This design was run with modified .lib files in place of the original ASAP7 PDK's. Gate delays, capacitances and power were changed (see the excerpt below), so these are not the results of the original ASAP7. The PDK's .lef, .gds and wire RC files are unchanged.

--- src/rtl/cordic_pkg.sv ---
// Shared types and elaboration-time constants for the CORDIC sine/cosine block.
// Everything here is integer-only, so the tables are built without real-number math.
package cordic_pkg;

  typedef enum logic [1:0] {IDLE, ROTATE, DONE} state_t;

  // atan(1/n) scaled by 2^56, computed from the Taylor series.
  function automatic longint atan_inv(input longint n);
    longint p;
    longint acc;
    acc = 0;
    p = (64'sd1 <<< 56) / n;
    for (int m = 0; m < 64; m++) begin
      if (p != 0) begin
        if (m % 2 == 0) acc = acc + p / longint'(2 * m + 1);
        else            acc = acc - p / longint'(2 * m + 1);
        p = p / (n * n);
      end
    end
    return acc;
  endfunction

  // atan(2^-i) scaled by 2^56; i = 0 uses Machin's formula, because the series for 1 barely converges.
  function automatic longint atan_q56(input int i);
    if (i == 0) return 4 * atan_inv(64'sd5) - atan_inv(64'sd239);
    return atan_inv(64'sd1 <<< i);
  endfunction

  // atan(2^-i) with frac fractional bits, rounded to nearest.
  function automatic longint atan_entry(input int i, input int frac);
    return (atan_q56(i) + (64'sd1 <<< (55 - frac))) >>> (56 - frac);
  endfunction

  function automatic longint pi_q(input int frac);
    return (4 * atan_q56(0) + (64'sd1 <<< (55 - frac))) >>> (56 - frac);
  endfunction

  function automatic longint half_pi_q(input int frac);
    return (2 * atan_q56(0) + (64'sd1 <<< (55 - frac))) >>> (56 - frac);
  endfunction

  // CORDIC gain compensation 1/prod(sqrt(1+2^-2i)) for iter stages, with frac fractional bits.
  function automatic longint k_const(input int iter, input int frac);
    logic [63:0] p, r, v, s, c;
    p = 64'd1 << 30;
    for (int i = 0; i < 32; i++) begin
      if (i < iter) p = p + (p >> (2 * i));
    end
    r = (64'd1 << 60) / p;
    v = r << 30;
    s = '0;
    for (int b = 31; b >= 0; b--) begin
      c = s | (64'd1 << b);
      if (c * c <= v) s = c;
    end
    return longint'((s + (64'd1 << (29 - frac))) >> (30 - frac));
  endfunction

endpackage

--- src/rtl/cordic_atan_rom.sv ---
// Combinational arctangent table: iteration index -> atan(2^-i) in Q3.(WIDTH-3+GUARD).
// Zero latency; out-of-range indices return zero.
module cordic_atan_rom
  import cordic_pkg::*;
#(
  parameter int WIDTH = 16,
  parameter int ITER  = 14,
  parameter int GUARD = 2,
  localparam int IW   = WIDTH + GUARD,
  localparam int IDXW = $clog2(ITER)
) (
  input  logic        [IDXW-1:0] idx,
  output logic signed [IW-1:0]   atan
);

  logic signed [IW-1:0] table_q [ITER];

  for (genvar g = 0; g < ITER; g++) begin : g_entry
    localparam logic signed [IW-1:0] ENT = IW'(atan_entry(g, WIDTH - 3 + GUARD));
    assign table_q[g] = ENT;
  end

  always_comb begin
    atan = '0;
    for (int k = 0; k < ITER; k++) begin
      if (idx == IDXW'(k)) atan = table_q[k];
    end
  end

endmodule

--- src/rtl/cordic_sincos.sv ---
// Iterative CORDIC sine/cosine: one micro-rotation per cycle, result ITER+1 cycles after start.
// start is only honoured in IDLE; the angle is clamped to +/-pi and folded into +/-pi/2.
module cordic_sincos
  import cordic_pkg::*;
#(
  parameter int WIDTH = 16,
  parameter int ITER  = 14,
  parameter int GUARD = 2
) (
  input  logic                    clk,
  input  logic                    rst,
  input  logic                    start,
  input  logic signed [WIDTH-1:0] angle,
  output logic                    busy,
  output logic                    done,
  output logic signed [WIDTH-1:0] sin_out,
  output logic signed [WIDTH-1:0] cos_out,
  output logic                    range_err
);

  localparam int IW = WIDTH + GUARD;
  localparam int CW = $clog2(ITER);

  localparam logic signed [WIDTH-1:0] PI_A      = WIDTH'(pi_q(WIDTH - 3));
  localparam logic signed [WIDTH-1:0] HALF_PI_A = WIDTH'(half_pi_q(WIDTH - 3));
  localparam logic signed [IW-1:0]    K_I       = IW'(k_const(ITER, WIDTH - 2 + GUARD));
  localparam logic signed [IW+1:0]    ONE_T     = (IW + 2)'(1) <<< (WIDTH - 2);
  localparam logic signed [IW+1:0]    RND_T     = (GUARD > 0) ? ((IW + 2)'(1) <<< (GUARD - 1)) : '0;

  state_t               state, state_nxt;
  logic [CW-1:0]        iter_cnt;
  logic signed [IW-1:0] x, y, z;
  logic signed [IW-1:0] x_sh, y_sh, atan_i;
  logic                 neg_flag, clamp_flag;
  logic signed [WIDTH-1:0] ang_c, ang_f;
  logic                 ang_oor, ang_neg;

  cordic_atan_rom #(.WIDTH(WIDTH), .ITER(ITER), .GUARD(GUARD)) u_rom (
    .idx  (iter_cnt),
    .atan (atan_i)
  );

  // Round half-up to the output grid, apply the fold sign, clip to [-1.0, +1.0].
  function automatic logic signed [WIDTH-1:0] sat_round(input logic signed [IW-1:0] v, input logic neg);
    logic signed [IW+1:0] t;
    t = (IW + 2)'(v) + RND_T;
    t = t >>> GUARD;
    if (neg) t = -t;
    if (t > ONE_T)       t = ONE_T;
    else if (t < -ONE_T) t = -ONE_T;
    return t[WIDTH-1:0];
  endfunction

  always_comb begin
    ang_c   = angle;
    ang_oor = 1'b0;
    if (angle > PI_A) begin
      ang_c   = PI_A;
      ang_oor = 1'b1;
    end else if (angle < -PI_A) begin
      ang_c   = -PI_A;
      ang_oor = 1'b1;
    end
    ang_f   = ang_c;
    ang_neg = 1'b0;
    if (ang_c > HALF_PI_A) begin
      ang_f   = ang_c - PI_A;
      ang_neg = 1'b1;
    end else if (ang_c < -HALF_PI_A) begin
      ang_f   = ang_c + PI_A;
      ang_neg = 1'b1;
    end
  end

  always_comb begin
    x_sh = x >>> iter_cnt;
    y_sh = y >>> iter_cnt;
  end

  always_ff @(posedge clk) begin
    if (rst) state <= IDLE;
    else     state <= state_nxt;
  end

  always_comb begin
    state_nxt = state;
    case (state)
      IDLE:    if (start) state_nxt = ROTATE;
      ROTATE:  if (iter_cnt == CW'(ITER - 1)) state_nxt = DONE;
      DONE:    state_nxt = IDLE;
      default: state_nxt = IDLE;
    endcase
  end

  assign busy = (state != IDLE);

  always_ff @(posedge clk) begin
    if (rst) begin
      iter_cnt   <= '0;
      x          <= '0;
      y          <= '0;
      z          <= '0;
      neg_flag   <= 1'b0;
      clamp_flag <= 1'b0;
      done       <= 1'b0;
      sin_out    <= '0;
      cos_out    <= '0;
      range_err  <= 1'b0;
    end else begin
      done <= 1'b0;
      case (state)
        IDLE: begin
          if (start) begin
            x          <= K_I;
            y          <= '0;
            z          <= IW'(ang_f) <<< GUARD;
            neg_flag   <= ang_neg;
            clamp_flag <= ang_oor;
            iter_cnt   <= '0;
          end
        end
        ROTATE: begin
          // Rotate toward z = 0; the sign of z picks the direction.
          if (!z[IW-1]) begin
            x <= x - y_sh;
            y <= y + x_sh;
            z <= z - atan_i;
          end else begin
            x <= x + y_sh;
            y <= y - x_sh;
            z <= z + atan_i;
          end
          iter_cnt <= iter_cnt + 1'b1;
        end
        DONE: begin
          cos_out   <= sat_round(x, neg_flag);
          sin_out   <= sat_round(y, neg_flag);
          range_err <= clamp_flag;
          done      <= 1'b1;
          iter_cnt  <= '0;
        end
        default: ;
      endcase
    end
  end

endmodule
--- config.mk ---
export PLATFORM = asap7
export DESIGN_NAME = cordic_sincos
export DESIGN_NICKNAME = d
export VERILOG_FILES = /design/src/rtl/cordic_pkg.sv /design/src/rtl/cordic_atan_rom.sv /design/src/rtl/cordic_sincos.sv
export SDC_FILE = /design/constraint.sdc
export NUM_CORES = 1
export LEC_CHECK = 0
export BUFFER_PORTS_ARGS = -buffer_cell BUFx2_ASAP7_75t_R
export CORE_MARGIN = 2
export CORE_UTILIZATION = 60
export CORNER = WC
export CTS_CLUSTER_SIZE = 30
export DETAILED_ROUTE_END_ITERATION = 16
export HOLD_SLACK_MARGIN = 10.0
export PLACE_DENSITY = 0.84
export SLEW_MARGIN = 10
export SYNTH_ARGS = -nofsm -noshare
export SYNTH_HDL_FRONTEND = slang
export SYNTH_HIERARCHICAL = 1
export SYNTH_MINIMUM_KEEP_SIZE = 0
export SYNTH_SLANG_ARGS = --single-unit
export TNS_END_PERCENT = 5
export WC_NLDM_LIB_FILES = /design/modified/asap7sc7p5t_AO_RVT_SS_nldm_211120.lib /design/modified/asap7sc7p5t_INVBUF_RVT_SS_nldm_220122.lib /design/modified/asap7sc7p5t_OA_RVT_SS_nldm_211120.lib /design/modified/asap7sc7p5t_SIMPLE_RVT_SS_nldm_211120.lib /design/modified/asap7sc7p5t_SEQ_RVT_SS_nldm_220123.lib
--- constraint.sdc ---
# times in ps, capacitances in fF
create_clock -name clk -period 3120 [get_ports clk]
set_input_delay 624 -clock clk [delete_from_list [all_inputs] [get_ports clk]]
set_output_delay 624 -clock clk [all_outputs]
set_load 5 [all_outputs]
--- asap7_excerpts/config.mk ---
# From asap7/config.mk (excerpt)
# A value set with ?= is a default, which the design's own settings replace.
export DONT_USE_CELLS          = *x1p*_ASAP7* *xp*_ASAP7*
export DONT_USE_CELLS          += SDF* ICG*
export IO_PLACER_H             ?= M4
export IO_PLACER_V             ?= M5
export MIN_ROUTING_LAYER       ?= M2
export MIN_CLK_ROUTING_LAYER   ?= M4
export MAX_ROUTING_LAYER       ?= M7
--- asap7_excerpts/tech.lef ---
# From asap7/lef/asap7_tech_1x_201209.lef (excerpt)
LAYER M2
  TYPE ROUTING ;
  DIRECTION HORIZONTAL ;
  WIDTH 0.018 ;
  PITCH 0.045 0.036 ;
END M2
LAYER M3
  TYPE ROUTING ;
  DIRECTION VERTICAL ;
  PITCH 0.036 ;
  WIDTH 0.018 ;
END M3
LAYER M4
  TYPE ROUTING ;
  DIRECTION HORIZONTAL ;
  PITCH 0.048 ;
  WIDTH 0.024 ;
END M4
LAYER M5
  TYPE ROUTING ;
  DIRECTION VERTICAL ;
  PITCH 0.048 ;
  WIDTH 0.024 ;
END M5
LAYER M6
  TYPE ROUTING ;
  DIRECTION HORIZONTAL ;
  PITCH 0.064 ;
  WIDTH 0.032 ;
END M6
LAYER M7
  TYPE ROUTING ;
  DIRECTION VERTICAL ;
  PITCH 0.064 ;
  WIDTH 0.032 ;
  TYPE ROUTING ;
  DIRECTION VERTICAL ;
END M7
# From asap7/lef/asap7sc7p5t_28_R_1x_220121a.lef (excerpt)
SITE asap7sc7p5t
  CLASS CORE ;
  SIZE 0.054 BY 0.270 ;
END asap7sc7p5t
--- asap7_excerpts/setRC.tcl ---
# From asap7/setRC.tcl (excerpt)
# kohm/um and fF/um, for estimates until the routed wires are extracted.
set_layer_rc -layer M2 -resistance 4.62311E-02 -capacitance 1.84542E-01
set_layer_rc -layer M3 -resistance 3.63251E-02 -capacitance 1.53955E-01
set_layer_rc -layer M4 -resistance 2.03083E-02 -capacitance 1.89434E-01
set_layer_rc -layer M5 -resistance 1.93005E-02 -capacitance 1.71593E-01
set_layer_rc -layer M6 -resistance 1.18619E-02 -capacitance 1.76146E-01
set_layer_rc -layer M7 -resistance 1.25311E-02 -capacitance 1.47030E-01
set_wire_rc -signal -resistance 3.23151E-02 -capacitance 1.73323E-01
set_wire_rc -clock -resistance 5.13971E-02 -capacitance 1.44549E-01
--- asap7_excerpts/modified/cells.lib ---
/* Modified .lib (not the original ASAP7 values) */
/* Excerpt of the modified library that the flow read. It holds, for a selection of cell families,
   the type with the most total area after synthesis. Some cells of the worst setup path after
   layout are included. Some of that path's arcs have their delay table, with only the index points
   near the path's slews and loads. Where several tables fit an arc's edges, the slowest sets its
   delay; tables that set no delay on this path are left out. Further tables are examples, with
   their first few index points only. All files have the units and conditions of the first. Other
   cells, attributes and tables are omitted. */
/* /design/modified/asap7sc7p5t_AO_RVT_SS_nldm_211120.lib (modified) */
library (asap7sc7p5t_AO_RVT_SS_nldm_211120) {
  delay_model : table_lookup;
  capacitive_load_unit (1,ff);
  leakage_power_unit : "1pW";
  time_unit : "1ps";
  voltage_unit : "1V";
  nom_voltage : 0.63;
  lu_table_template (delay_template_7x7_x1) {
    variable_1 : input_net_transition;
    variable_2 : total_output_net_capacitance;
  }
  cell (AO21x1_ASAP7_75t_R) {
    area : 0.08748;
    leakage_power () {
      value : 1771.08;
    }
    pin (Y) {
      direction : output;
      function : "(A1 * A2) + (B)";
    }
    pin (A1) {
      direction : input;
      capacitance : 0.483636;
      rise_capacitance : 0.483636;
      fall_capacitance : 0.476636;
    }
    pin (A2) {
      direction : input;
      capacitance : 0.496557;
      rise_capacitance : 0.496333;
      fall_capacitance : 0.496557;
    }
    pin (B) {
      direction : input;
      capacitance : 0.497393;
      rise_capacitance : 0.493821;
      fall_capacitance : 0.497393;
    }
  }
  cell (AO32x1_ASAP7_75t_R) {
    area : 0.11664;
    pin (Y) {
      direction : output;
      function : "(A1 * A2 * A3) + (B1 * B2)";
      timing () {
        related_pin : "A3";
        timing_sense : positive_unate;
        timing_type : combinational;
        when : "(A1 * A2 * B1 * !B2)";
        cell_fall (delay_template_7x7_x1) {
          index_1 ("20, 40");
          index_2 ("0.72, 1.44");
          values ( \
            "67.3866, 74.7417", \
            "74.3706, 81.7344" \
          );
        }
      }
    }
    pin (A1) {
      direction : input;
      capacitance : 0.438959;
      rise_capacitance : 0.43626;
      fall_capacitance : 0.438959;
    }
    pin (A2) {
      direction : input;
      capacitance : 0.359883;
      rise_capacitance : 0.359883;
      fall_capacitance : 0.357362;
    }
    pin (A3) {
      direction : input;
      capacitance : 0.405285;
      rise_capacitance : 0.405285;
      fall_capacitance : 0.401694;
    }
    pin (B1) {
      direction : input;
      capacitance : 0.390468;
      rise_capacitance : 0.390468;
      fall_capacitance : 0.390248;
    }
    pin (B2) {
      direction : input;
      capacitance : 0.350708;
      rise_capacitance : 0.350708;
      fall_capacitance : 0.34677;
    }
  }
}
/* /design/modified/asap7sc7p5t_INVBUF_RVT_SS_nldm_220122.lib (modified) */
library (asap7sc7p5t_INVBUF_RVT_SS_nldm_211120) {
  lu_table_template (delay_template_7x7_x1) {
    variable_1 : input_net_transition;
    variable_2 : total_output_net_capacitance;
  }
  cell (BUFx2_ASAP7_75t_R) {
    area : 0.0729;
    leakage_power () {
      value : 1414.43;
    }
    pin (Y) {
      direction : output;
      function : "A";
      timing () {
        related_pin : "A";
        timing_sense : positive_unate;
        timing_type : combinational;
        cell_rise (delay_template_7x7_x1) {
          index_1 ("5, 10");
          index_2 ("1.44, 2.88");
          values ( \
            "19.2816, 23.4668", \
            "20.7803, 24.9842" \
          );
        }
      }
    }
    pin (A) {
      direction : input;
      capacitance : 0.54702;
      rise_capacitance : 0.54702;
      fall_capacitance : 0.546885;
    }
  }
  cell (INVx1_ASAP7_75t_R) {
    area : 0.04374;
    leakage_power () {
      value : 891.019;
    }
    pin (Y) {
      direction : output;
      function : "!A";
      timing () {
        related_pin : "A";
        timing_sense : negative_unate;
        timing_type : combinational;
        cell_rise (delay_template_7x7_x1) {
          index_1 ("40, 80");
          index_2 ("1.44, 2.88, 5.76");
          values ( \
            "33.5328, 46.1322, 69.1835", \
            "45.0019, 62.405, 88.1731" \
          );
        }
      }
    }
    pin (A) {
      direction : input;
      capacitance : 0.526677;
      rise_capacitance : 0.526677;
      fall_capacitance : 0.526082;
    }
  }
}
/* /design/modified/asap7sc7p5t_OA_RVT_SS_nldm_211120.lib (modified) */
library (asap7sc7p5t_OA_RVT_SS_nldm_211120) {
  lu_table_template (delay_template_7x7_x1) {
    variable_1 : input_net_transition;
    variable_2 : total_output_net_capacitance;
  }
  power_lut_template (power_template_7x7_x1) {
    variable_1 : input_transition_time;
    variable_2 : total_output_net_capacitance;
  }
  cell (OA211x2_ASAP7_75t_R) {
    area : 0.11664;
    leakage_power () {
      value : 1616.2;
    }
    pin (Y) {
      direction : output;
      function : "(A1 * B * C) + (A2 * B * C)";
      internal_power () {
        related_pin : "C";
        when : "(!A1 * A2 * B)";
        rise_power (power_template_7x7_x1) {
          index_1 ("5, 10, 20");
          index_2 ("1.44, 2.88, 5.76");
          values ( \
            "0.20477, 0.210136, 0.217766", \
            "0.203807, 0.209189, 0.216889", \
            "0.202111, 0.207921, 0.215513" \
          );
        }
      }
    }
    pin (A1) {
      direction : input;
      capacitance : 0.380115;
      rise_capacitance : 0.378045;
      fall_capacitance : 0.380115;
    }
    pin (A2) {
      direction : input;
      capacitance : 0.404379;
      rise_capacitance : 0.404379;
      fall_capacitance : 0.404001;
    }
    pin (B) {
      direction : input;
      capacitance : 0.306551;
      rise_capacitance : 0.306551;
      fall_capacitance : 0.302345;
    }
    pin (C) {
      direction : input;
      capacitance : 0.315131;
      rise_capacitance : 0.315131;
      fall_capacitance : 0.309346;
    }
  }
  cell (OA221x2_ASAP7_75t_R) {
    area : 0.23328;
    pin (Y) {
      direction : output;
      function : "(A1 * B1 * C) + (A1 * B2 * C) + (A2 * B1 * C) + (A2 * B2 * C)";
      timing () {
        related_pin : "A2";
        timing_sense : positive_unate;
        timing_type : combinational;
        when : "(!A1 * B1 * B2 * C)";
        cell_fall (delay_template_7x7_x1) {
          index_1 ("20, 40, 80");
          index_2 ("1.44, 2.88");
          values ( \
            "62.9102, 69.4087", \
            "69.168, 75.6494", \
            "83.2884, 89.7387" \
          );
        }
      }
    }
    pin (A1) {
      direction : input;
      capacitance : 0.674853;
      rise_capacitance : 0.674853;
      fall_capacitance : 0.667692;
    }
    pin (A2) {
      direction : input;
      capacitance : 0.724666;
      rise_capacitance : 0.724666;
      fall_capacitance : 0.713556;
    }
    pin (B1) {
      direction : input;
      capacitance : 0.659476;
      rise_capacitance : 0.659476;
      fall_capacitance : 0.654037;
    }
    pin (B2) {
      direction : input;
      capacitance : 0.711614;
      rise_capacitance : 0.711614;
      fall_capacitance : 0.70207;
    }
    pin (C) {
      direction : input;
      capacitance : 0.705072;
      rise_capacitance : 0.705072;
      fall_capacitance : 0.704874;
    }
  }
}
/* /design/modified/asap7sc7p5t_SIMPLE_RVT_SS_nldm_211120.lib (modified) */
library (asap7sc7p5t_SIMPLE_RVT_SS_nldm_211120) {
  lu_table_template (delay_template_7x7_x1) {
    variable_1 : input_net_transition;
    variable_2 : total_output_net_capacitance;
  }
  power_lut_template (power_template_7x7_x1) {
    variable_1 : input_transition_time;
    variable_2 : total_output_net_capacitance;
  }
  cell (AND2x2_ASAP7_75t_R) {
    area : 0.08748;
    leakage_power () {
      value : 1761.6;
    }
    pin (Y) {
      direction : output;
      function : "(A * B)";
      timing () {
        related_pin : "A";
        timing_sense : positive_unate;
        timing_type : combinational;
        cell_rise (delay_template_7x7_x1) {
          index_1 ("5, 10, 20");
          index_2 ("1.44, 2.88");
          values ( \
            "37.3977, 44.8964", \
            "39.2823, 46.7772", \
            "42.7444, 50.216" \
          );
        }
      }
    }
    pin (A) {
      direction : input;
      capacitance : 0.402746;
      rise_capacitance : 0.402746;
      fall_capacitance : 0.393439;
    }
    pin (B) {
      direction : input;
      capacitance : 0.441349;
      rise_capacitance : 0.440899;
      fall_capacitance : 0.441349;
    }
  }
  cell (FAx1_ASAP7_75t_R) {
    area : 0.20412;
    pin (CON) {
      direction : output;
      function : "(!A * !B) + (!A * !CI) + (!B * !CI)";
      timing () {
        related_pin : "B";
        timing_sense : negative_unate;
        timing_type : combinational;
        when : "(A * !CI)";
        cell_fall (delay_template_7x7_x1) {
          index_1 ("10, 20, 40, 80");
          index_2 ("1.44, 2.88, 5.76");
          values ( \
            "28.0581, 39.8621, 63.1821", \
            "31.0932, 42.8366, 66.1592", \
            "37.3153, 49.1895, 72.2156", \
            "48.9879, 62.0314, 85.3035" \
          );
        }
      }
    }
    pin (SN) {
      direction : output;
      function : "(A * B * !CI) + (A * !B * CI) + (!A * B * CI) + (!A * !B * !CI)";
    }
    pin (A) {
      direction : input;
      capacitance : 1.83275;
      rise_capacitance : 1.83275;
      fall_capacitance : 1.82915;
    }
    pin (B) {
      direction : input;
      capacitance : 2.00535;
      rise_capacitance : 2.00424;
      fall_capacitance : 2.00535;
    }
    pin (CI) {
      direction : input;
      capacitance : 1.52175;
      rise_capacitance : 1.51674;
      fall_capacitance : 1.52175;
    }
  }
  cell (MAJx2_ASAP7_75t_R) {
    area : 0.13122;
    leakage_power () {
      value : 1937.27;
    }
    pin (Y) {
      direction : output;
      function : "(A * B) + (A * C) + (B * C)";
    }
    pin (A) {
      direction : input;
      capacitance : 0.605909;
      rise_capacitance : 0.605597;
      fall_capacitance : 0.605909;
    }
    pin (B) {
      direction : input;
      capacitance : 1.14039;
      rise_capacitance : 1.13123;
      fall_capacitance : 1.14039;
    }
    pin (C) {
      direction : input;
      capacitance : 0.962057;
      rise_capacitance : 0.962057;
      fall_capacitance : 0.960196;
    }
  }
  cell (NAND2x1_ASAP7_75t_R) {
    area : 0.08748;
    leakage_power () {
      value : 897.512;
    }
    pin (Y) {
      direction : output;
      function : "(!A) + (!B)";
      timing () {
        related_pin : "B";
        timing_sense : negative_unate;
        timing_type : combinational;
        cell_rise (delay_template_7x7_x1) {
          index_1 ("80, 160, 320");
          index_2 ("1.44, 2.88");
          values ( \
            "35.381, 47.363", \
            "47.7681, 64.38", \
            "64.7826, 87.0692" \
          );
        }
      }
    }
    pin (A) {
      direction : input;
      capacitance : 0.702923;
      rise_capacitance : 0.702923;
      fall_capacitance : 0.678239;
    }
    pin (B) {
      direction : input;
      capacitance : 0.702577;
      rise_capacitance : 0.702508;
      fall_capacitance : 0.702577;
    }
  }
  cell (NOR2x1_ASAP7_75t_R) {
    area : 0.08748;
    leakage_power () {
      value : 1230.8;
    }
    pin (Y) {
      direction : output;
      function : "(!A * !B)";
      timing () {
        related_pin : "A";
        timing_sense : negative_unate;
        timing_type : combinational;
        cell_rise (delay_template_7x7_x1) {
          index_1 ("40, 80");
          index_2 ("1.44, 2.88");
          values ( \
            "31.2575, 42.1923", \
            "38.0557, 51.1393" \
          );
        }
      }
    }
    pin (A) {
      direction : input;
      capacitance : 0.742762;
      rise_capacitance : 0.721343;
      fall_capacitance : 0.742762;
    }
    pin (B) {
      direction : input;
      capacitance : 0.754967;
      rise_capacitance : 0.754967;
      fall_capacitance : 0.753605;
    }
  }
  cell (OR3x1_ASAP7_75t_R) {
    area : 0.08748;
    leakage_power () {
      value : 1646.38;
    }
    pin (Y) {
      direction : output;
      function : "(A) + (B) + (C)";
    }
    pin (A) {
      direction : input;
      capacitance : 0.42836;
      rise_capacitance : 0.42836;
      fall_capacitance : 0.427782;
    }
    pin (B) {
      direction : input;
      capacitance : 0.398504;
      rise_capacitance : 0.393361;
      fall_capacitance : 0.398504;
    }
    pin (C) {
      direction : input;
      capacitance : 0.398911;
      rise_capacitance : 0.391942;
      fall_capacitance : 0.398911;
    }
  }
  cell (OR4x1_ASAP7_75t_R) {
    area : 0.10206;
    pin (Y) {
      direction : output;
      function : "(A) + (B) + (C) + (D)";
      timing () {
        related_pin : "D";
        timing_sense : positive_unate;
        timing_type : combinational;
        cell_fall (delay_template_7x7_x1) {
          index_1 ("20, 40");
          index_2 ("0.72, 1.44");
          values ( \
            "84.184, 93.0923", \
            "88.6774, 97.5961" \
          );
        }
      }
    }
    pin (A) {
      direction : input;
      capacitance : 0.432111;
      rise_capacitance : 0.432111;
      fall_capacitance : 0.429913;
    }
    pin (B) {
      direction : input;
      capacitance : 0.397706;
      rise_capacitance : 0.392715;
      fall_capacitance : 0.397706;
    }
    pin (C) {
      direction : input;
      capacitance : 0.394565;
      rise_capacitance : 0.388399;
      fall_capacitance : 0.394565;
    }
    pin (D) {
      direction : input;
      capacitance : 0.409458;
      rise_capacitance : 0.401927;
      fall_capacitance : 0.409458;
    }
  }
  cell (TIELOx1_ASAP7_75t_R) {
    area : 0.04374;
    leakage_power () {
      value : 2.4311;
    }
    pin (L) {
      direction : output;
      function : "0";
    }
  }
  cell (XNOR2x2_ASAP7_75t_R) {
    area : 0.16038;
    leakage_power () {
      value : 2951.96;
    }
    pin (Y) {
      direction : output;
      function : "(A * B) + (!A * !B)";
      timing () {
        related_pin : "B";
        timing_sense : positive_unate;
        timing_type : combinational;
        when : "A";
        cell_rise (delay_template_7x7_x1) {
          index_1 ("20, 40, 80");
          index_2 ("1.44, 2.88, 5.76");
          values ( \
            "49.914, 57.9259, 71.7933", \
            "59.218, 67.1813, 81.0528", \
            "74.0877, 82.2323, 96.2175" \
          );
        }
      }
      internal_power () {
        related_pin : "B";
        when : "!A";
        rise_power (power_template_7x7_x1) {
          index_1 ("5, 10, 20");
          index_2 ("1.44, 2.88, 5.76");
          values ( \
            "0.444064, 0.4504, 0.456533", \
            "0.440001, 0.446203, 0.452359", \
            "0.435992, 0.442231, 0.448418" \
          );
        }
      }
    }
    pin (A) {
      direction : input;
      capacitance : 0.974366;
      rise_capacitance : 0.973487;
      fall_capacitance : 0.974366;
    }
    pin (B) {
      direction : input;
      capacitance : 0.927494;
      rise_capacitance : 0.927494;
      fall_capacitance : 0.83554;
    }
  }
}
/* /design/modified/asap7sc7p5t_SEQ_RVT_SS_nldm_220123.lib (modified) */
library (asap7sc7p5t_SEQ_RVT_SS_nldm_220123) {
  lu_table_template (delay_template_7x7) {
    variable_1 : input_net_transition;
    variable_2 : total_output_net_capacitance;
  }
  power_lut_template (passive_power_template_7x1) {
    variable_1 : input_transition_time;
  }
  cell (DFFHQNx1_ASAP7_75t_R) {
    area : 0.2916;
    leakage_power () {
      value : 4722.36;
    }
    pin (QN) {
      direction : output;
      function : "IQN";
    }
    pin (CLK) {
      direction : input;
      capacitance : 0.361777;
      rise_capacitance : 0.361719;
      fall_capacitance : 0.361777;
      internal_power () {
        when : "(!D * !QN)";
        fall_power (passive_power_template_7x1) {
          index_1 ("5, 10, 20");
          values ( \
            "0.532536, 0.530055, 0.52522" \
          );
        }
      }
    }
    pin (D) {
      direction : input;
      capacitance : 0.425028;
      rise_capacitance : 0.425028;
      fall_capacitance : 0.420112;
    }
    ff (IQN,IQNN) {
      clocked_on : "CLK";
      next_state : "!D";
    }
  }
  cell (DFFHQNx3_ASAP7_75t_R) {
    area : 0.32076;
    pin (QN) {
      direction : output;
      function : "IQN";
      timing () {
        related_pin : "CLK";
        timing_sense : non_unate;
        timing_type : rising_edge;
        cell_rise (delay_template_7x7) {
          index_1 ("20, 40, 80");
          index_2 ("23.04, 46.08");
          values ( \
            "128.483, 170.648", \
            "133.994, 176.158", \
            "142.463, 184.627" \
          );
        }
      }
    }
    pin (CLK) {
      direction : input;
      capacitance : 0.362454;
      rise_capacitance : 0.362454;
      fall_capacitance : 0.361951;
    }
    pin (D) {
      direction : input;
      capacitance : 0.425282;
      rise_capacitance : 0.425282;
      fall_capacitance : 0.420345;
    }
    ff (IQN,IQNN) {
      clocked_on : "CLK";
      next_state : "!D";
    }
  }
}
(results with the modified .lib)
### Use of the excerpt's cells after synthesis

Cells by type:

| cell | number | area (um^2) |
|---|---|---|
| DFFHQNx1 | 96 | 27.994 |
| XNOR2x2 | 130 | 20.849 |
| OA211x2 | 105 | 12.247 |
| AO21x1 | 128 | 11.197 |
| BUFx2 | 127 | 9.258 |
| NAND2x1 | 103 | 9.010 |
| OR3x1 | 95 | 8.311 |
| AND2x2 | 81 | 7.086 |
| INVx1 | 125 | 5.468 |
| NOR2x1 | 46 | 4.024 |
| MAJx2 | 24 | 3.149 |
| AO32x1 | 20 | 2.333 |
| OR4x1 | 17 | 1.735 |
| FAx1 | 5 | 1.021 |
| OA221x2 | 3 | 0.700 |
| TIELOx1 | 1 | 0.044 |
| types not in the excerpt (33) | 554 | 69.357 |
| all cells | 1,660 | 193.783 |

### Slew, load and delay along the final worst setup path

With extracted wires. A load is pins plus wire; the timer also models wire resistance, so a delay can differ from the table's value at that load.

| launch | value |
|---|---|
| kind | flip-flop to flip-flop |
| launch clock arrival | 75.6 ps |

Arc by arc:

| cell | pins | transitions | wire delay to the input (ps) | input transition (ps) | fanout | load capacitance (fF) | arc delay (ps) | arrival at the output (ps) |
|---|---|---|---|---|---|---|---|---|
| DFFHQNx3 | CLK -> QN | rise -> rise | 0.0 | 28.2 | 51 | 31.00 | 138.7 | 214.3 |
| INVx2 | A -> Y | rise -> fall | 6.4 | 154.9 | 18 | 12.23 | 104.1 | 324.7 |
| OA211x2 | B -> Y | fall -> fall | 2.0 | 124.2 | 1 | 0.60 | 97.5 | 424.3 |
| OA21x2 | A1 -> Y | fall -> fall | 0.1 | 24.4 | 1 | 0.82 | 41.7 | 466.1 |
| AO21x1 | B -> Y | fall -> fall | 0.1 | 15.7 | 4 | 3.12 | 66.1 | 532.3 |
| NOR2x1 | A -> Y | fall -> rise | 0.2 | 55.0 | 4 | 2.50 | 42.3 | 574.9 |
| OR2x2 | B -> Y | rise -> rise | 0.2 | 53.7 | 1 | 1.14 | 56.8 | 631.9 |
| XNOR2x2 | B -> Y | rise -> rise | 0.1 | 30.0 | 1 | 2.26 | 59.0 | 691.0 |
| FAx1 | B -> CON | rise -> fall | 0.2 | 36.2 | 2 | 1.77 | 38.8 | 730.0 |
| INVx1 | A -> Y | fall -> rise | 0.1 | 53.0 | 1 | 2.06 | 43.3 | 773.4 |
| FAx1 | B -> CON | rise -> fall | 0.1 | 53.9 | 5 | 3.58 | 59.1 | 832.6 |
| NAND2x1 | B -> Y | fall -> rise | 0.3 | 82.4 | 2 | 1.88 | 39.4 | 872.3 |
| AOI221x1 | C -> Y | rise -> fall | 0.2 | 53.0 | 1 | 0.40 | 36.3 | 908.8 |
| OR5x1 | C -> Y | fall -> fall | 0.0 | 63.0 | 1 | 0.62 | 107.5 | 1,016.4 |
| OR4x1 | D -> Y | fall -> fall | 0.1 | 34.9 | 1 | 1.37 | 95.5 | 1,111.9 |
| MAJx2 | B -> Y | fall -> fall | 0.2 | 41.5 | 2 | 1.81 | 50.8 | 1,162.9 |
| OA221x2 | A2 -> Y | fall -> fall | 0.1 | 20.6 | 3 | 2.42 | 67.4 | 1,230.4 |
| OA31x2 | A2 -> Y | fall -> fall | 0.3 | 29.2 | 2 | 1.21 | 44.3 | 1,275.0 |
| OR4x1 | B -> Y | fall -> fall | 0.1 | 22.7 | 3 | 3.48 | 107.8 | 1,382.9 |
| AO31x2 | A1 -> Y | fall -> fall | 0.8 | 73.0 | 2 | 1.53 | 56.3 | 1,440.0 |
| AO21x1 | A1 -> Y | fall -> fall | 0.1 | 22.0 | 2 | 1.55 | 55.2 | 1,495.4 |
| AO21x1 | A2 -> Y | fall -> fall | 0.1 | 32.9 | 1 | 0.47 | 48.4 | 1,543.9 |
| AO32x1 | A3 -> Y | fall -> fall | 0.0 | 20.9 | 1 | 0.51 | 65.5 | 1,609.4 |

| at the end point | value |
|---|---|
| data arrival time | 1,609.4 ps |
| data required time | 3,192.1 ps |
| setup slack | 1,582.7 ps |

(results with the modified .lib)
==> results.md <==
- CTS resizes: 0
- Worst setup SP type: register
- Max-Cap Viols: 0
- Critical Path End Type: register
- Tot GR Track Use: 10.2%
- Routability cong.: 0.598
- Nets: between 1,500 and 2,000
- # setup viols final: 0
- Fill cells: 1,676
- Crit path time final: between 1500 and 2000 ps
- Worst reg-to-reg setup slack: 1583 ps
- Clock Latency Late Sink: 80 ps
- DRC errors left: 0
- FF+latch count, synth: 96
- Layout Skew: a little under 8 ps
- DR WL/cell: 2.44 um
- Via density: 8.69
- Vias in the first global route: 13,300
- Htree depth: 3
- Kind of critical path: reg2reg
- Dpl ws: approximately 1600 ps
- Post-route cell area: 194 um^2
- Power Dens Cells: 1750 mW/mm^2
- HPWL Detailed: 3250 um
- DIE HEIGHT: 22.0 um
- Max-slew violation count: 0
- RSZ-0062 raised after global routing: no
- Clock tree sinks: 96
- Seq/Total Area, Yosys: 14.4%
- Slew margin rel.: between 10% and 20%
- Critical Path Sink: x[15]
- Most used DFF post-synth: DFFHQNx1
- Initial core utilization: 61.8%
- Num rows: 65
- Post-synthesis simple-gate area fraction: 24.8%
- Status: finished, final reports clean
- CP Data Required Time: ~3200 ps
- Worst Setup SP: iter_cnt[1]
- I/O Buffers: 53
- Commonest non-fill, non-tap cells in the layout: XNOR2x2, AO21x1, INVx1, OA211x2, NAND2x1
- Worst Tran Pin Value: 264 ps
- Adder-Cell Fraction of Synth Area: ~2.2%
- DRT Wirelength: 4230 um
- CP Max Fanout: 51
- DR iter-0 viols: 332
- # hold bufs at CTS: 0
- F_max: 651 MHz
- Xor and xnor area share after synthesis: 13.9%
- CTS Buf Count: 9
- RR Startpoint: iter_cnt[1]
- Final period utilization: 49.3%
- Distinct cells, synth: 49
- # diodes: 0
- Largest family of logic cells by synthesized area: compound AO/OA/AOI/OAI gates
- Max Buffers Root-to-Sink: 2
- IO Pins: 54
- Core box area: 314 um^2
- Clk slew on worst S/H paths: 28 ps
- Cells after Synth: 1,660
- Via count: 15,100
- Area growth from synthesis to layout: 0.0526%
- Synth warn: 33
- Final hold vios: 0
- Largest net degree at the start of global routing: 54
- Die span in x: 22.0 um
- Post-Syn Area: 194 um^2
- Peak supply drop: roughly 730 uV
- Fraction of layout cells with a size suffix above 1: 41.9%
- Total die area: around 480 um^2
- Post-DP Area: 192 um^2
- # Post-CTS Setup Buffers: 0
- Overflow after GRT: 0
- Critical R2R Capture: x[15]
- Hold crit path type: reg2reg
- Most common cell after layout, fill and taps aside: XNOR2x2
- Ys async rst share: 0%
- CTS tree: built
- CP arrival: 1609 ps
- Avg Cell Area, Syn: between 0.1 and 0.15 um^2
- First-pass GRT wire length: 6560 um
- CTS root buf: BUFx4
- Complex-gate fraction of the synthesized area: between 30% and 40%
- Final Worst Setup Slack: 1583 ps
- DR pass1 iterations: 4
- Setup_tns: 0 ps
- Leak Pwr: approximately 2300 nW
- Reg2Reg Depth: 22
- Antenna viol nets, final: 0
-- flip-flops by register name (all words and copies together), names as in the netlist --
signal and cells:
clamp_flag 1, cos_out 16, done 1, iter_cnt 4, neg_flag 1, range_err 1, sin_out 16, state 2
x 18, y 18, z 18
-- layer usage --
layer	routed length (um)	vias up	global-route usage, %
M7	0	-	0
M6	6	0	0
M5	69	2	1.75
M4	483	61	2.20
M3	2180	923	22.1
M2	1500	8279	22.7
M1	-	5833	-
-- worst max-delay path, stage by stage, from the launching register on --
cell and delay, ps:
DFFHQNx3 139, INVx2 104, OA211x2 98, OA21x2 42, AO21x1 66, NOR2x1 42
OR2x2 57, XNOR2x2 59, FAx1 39, INVx1 43, FAx1 59, NAND2x1 39
AOI221x1 36, OR5x1 108, OR4x1 95, MAJx2 51, OA221x2 67, OA31x2 44
OR4x1 108, AO31x2 56, AO21x1 55, AO21x1 48, AO32x1 65
-- worst min-delay path by stage --
stage	from	end	slack (ps)	cells after the start
after floorplan	sin_out[15]	sin_out[15]	61	1
after global placement	cos_out[15]	cos_out[15]	63	1
after detailed placement	sin_out[11]	sin_out[11]	63	1
after CTS	sin_out[11]	sin_out[11]	63	1
after global routing	sin_out[3]	sin_out[3]	64	1
final	sin_out[4]	sin_out[4]	62	1
-- report_power, final --
part	total, mW	internal (mW)	switching [mW]
logic	0.266	0.162	0.102
registers	0.0583	0.0442	0.0137
clock network	0.0152	0.00638	0.00881
total	0.339	0.212	0.124
-- cell families (layout without fill, tap and decap cells) --
family                     after synthesis  after routing
AOI/OAI and AO/OA                      575            575
xor gates and xnor gates               168            168
adders and majority gates               29             29
buffers and inverters                  270            216
DFF                                     96             96
other                                    1              3
and+or+nand+nor                        521            521
-- per-stage QoR --
step	power, mW	hold WS, ps	util, %	cells
6_report	0.339	62.3	61.8	1738
5_1_grt	0.349	63.8	61.8	1738
4_1_cts	0.337	63.1	61.8	1738
3_5_place_dp	0.322	63.0	61.3	1723
3_3_place_gp	0.319	62.6	61.3	1723
2_1_floorplan	0.305	60.7	-	1662
-- layout make-up --
class / instances / area (um^2) / share of cell area, %
clock buffers: 12 / 1.36 / 0.699
repair buffers: 71 / 5.19 / 2.68
multi-input cells: 1293 / 149 / 77.1
inverters: 130 / 5.80 / 2.99
clock inverters: 3 / 0.160 / 0.0827
flip-flops and latches: 96 / 28.1 / 14.5
tie cells: 3 / 0.131 / 0.0677
well taps: 130 / 3.79 / 1.96
-- cell usage after synthesis, types with 47 or more instances --
| cell | instances | area, um^2 |
|---|---|---|
| XNOR2x2 | 130 | 20.8 |
| AO21x1 | 128 | 11.2 |
| BUFx2 | 127 | 9.26 |
| INVx1 | 125 | 5.47 |
| OA211x2 | 105 | 12.2 |
| NAND2x1 | 103 | 9.01 |
| OA21x2 | 102 | 10.4 |
| DFFHQNx1 | 96 | 28.0 |
| OR3x1 | 95 | 8.31 |
| AND2x2 | 81 | 7.09 |
| AND3x1 | 68 | 5.95 |
| OR2x2 | 47 | 4.11 |
Power figures use the tool's default switching activity.
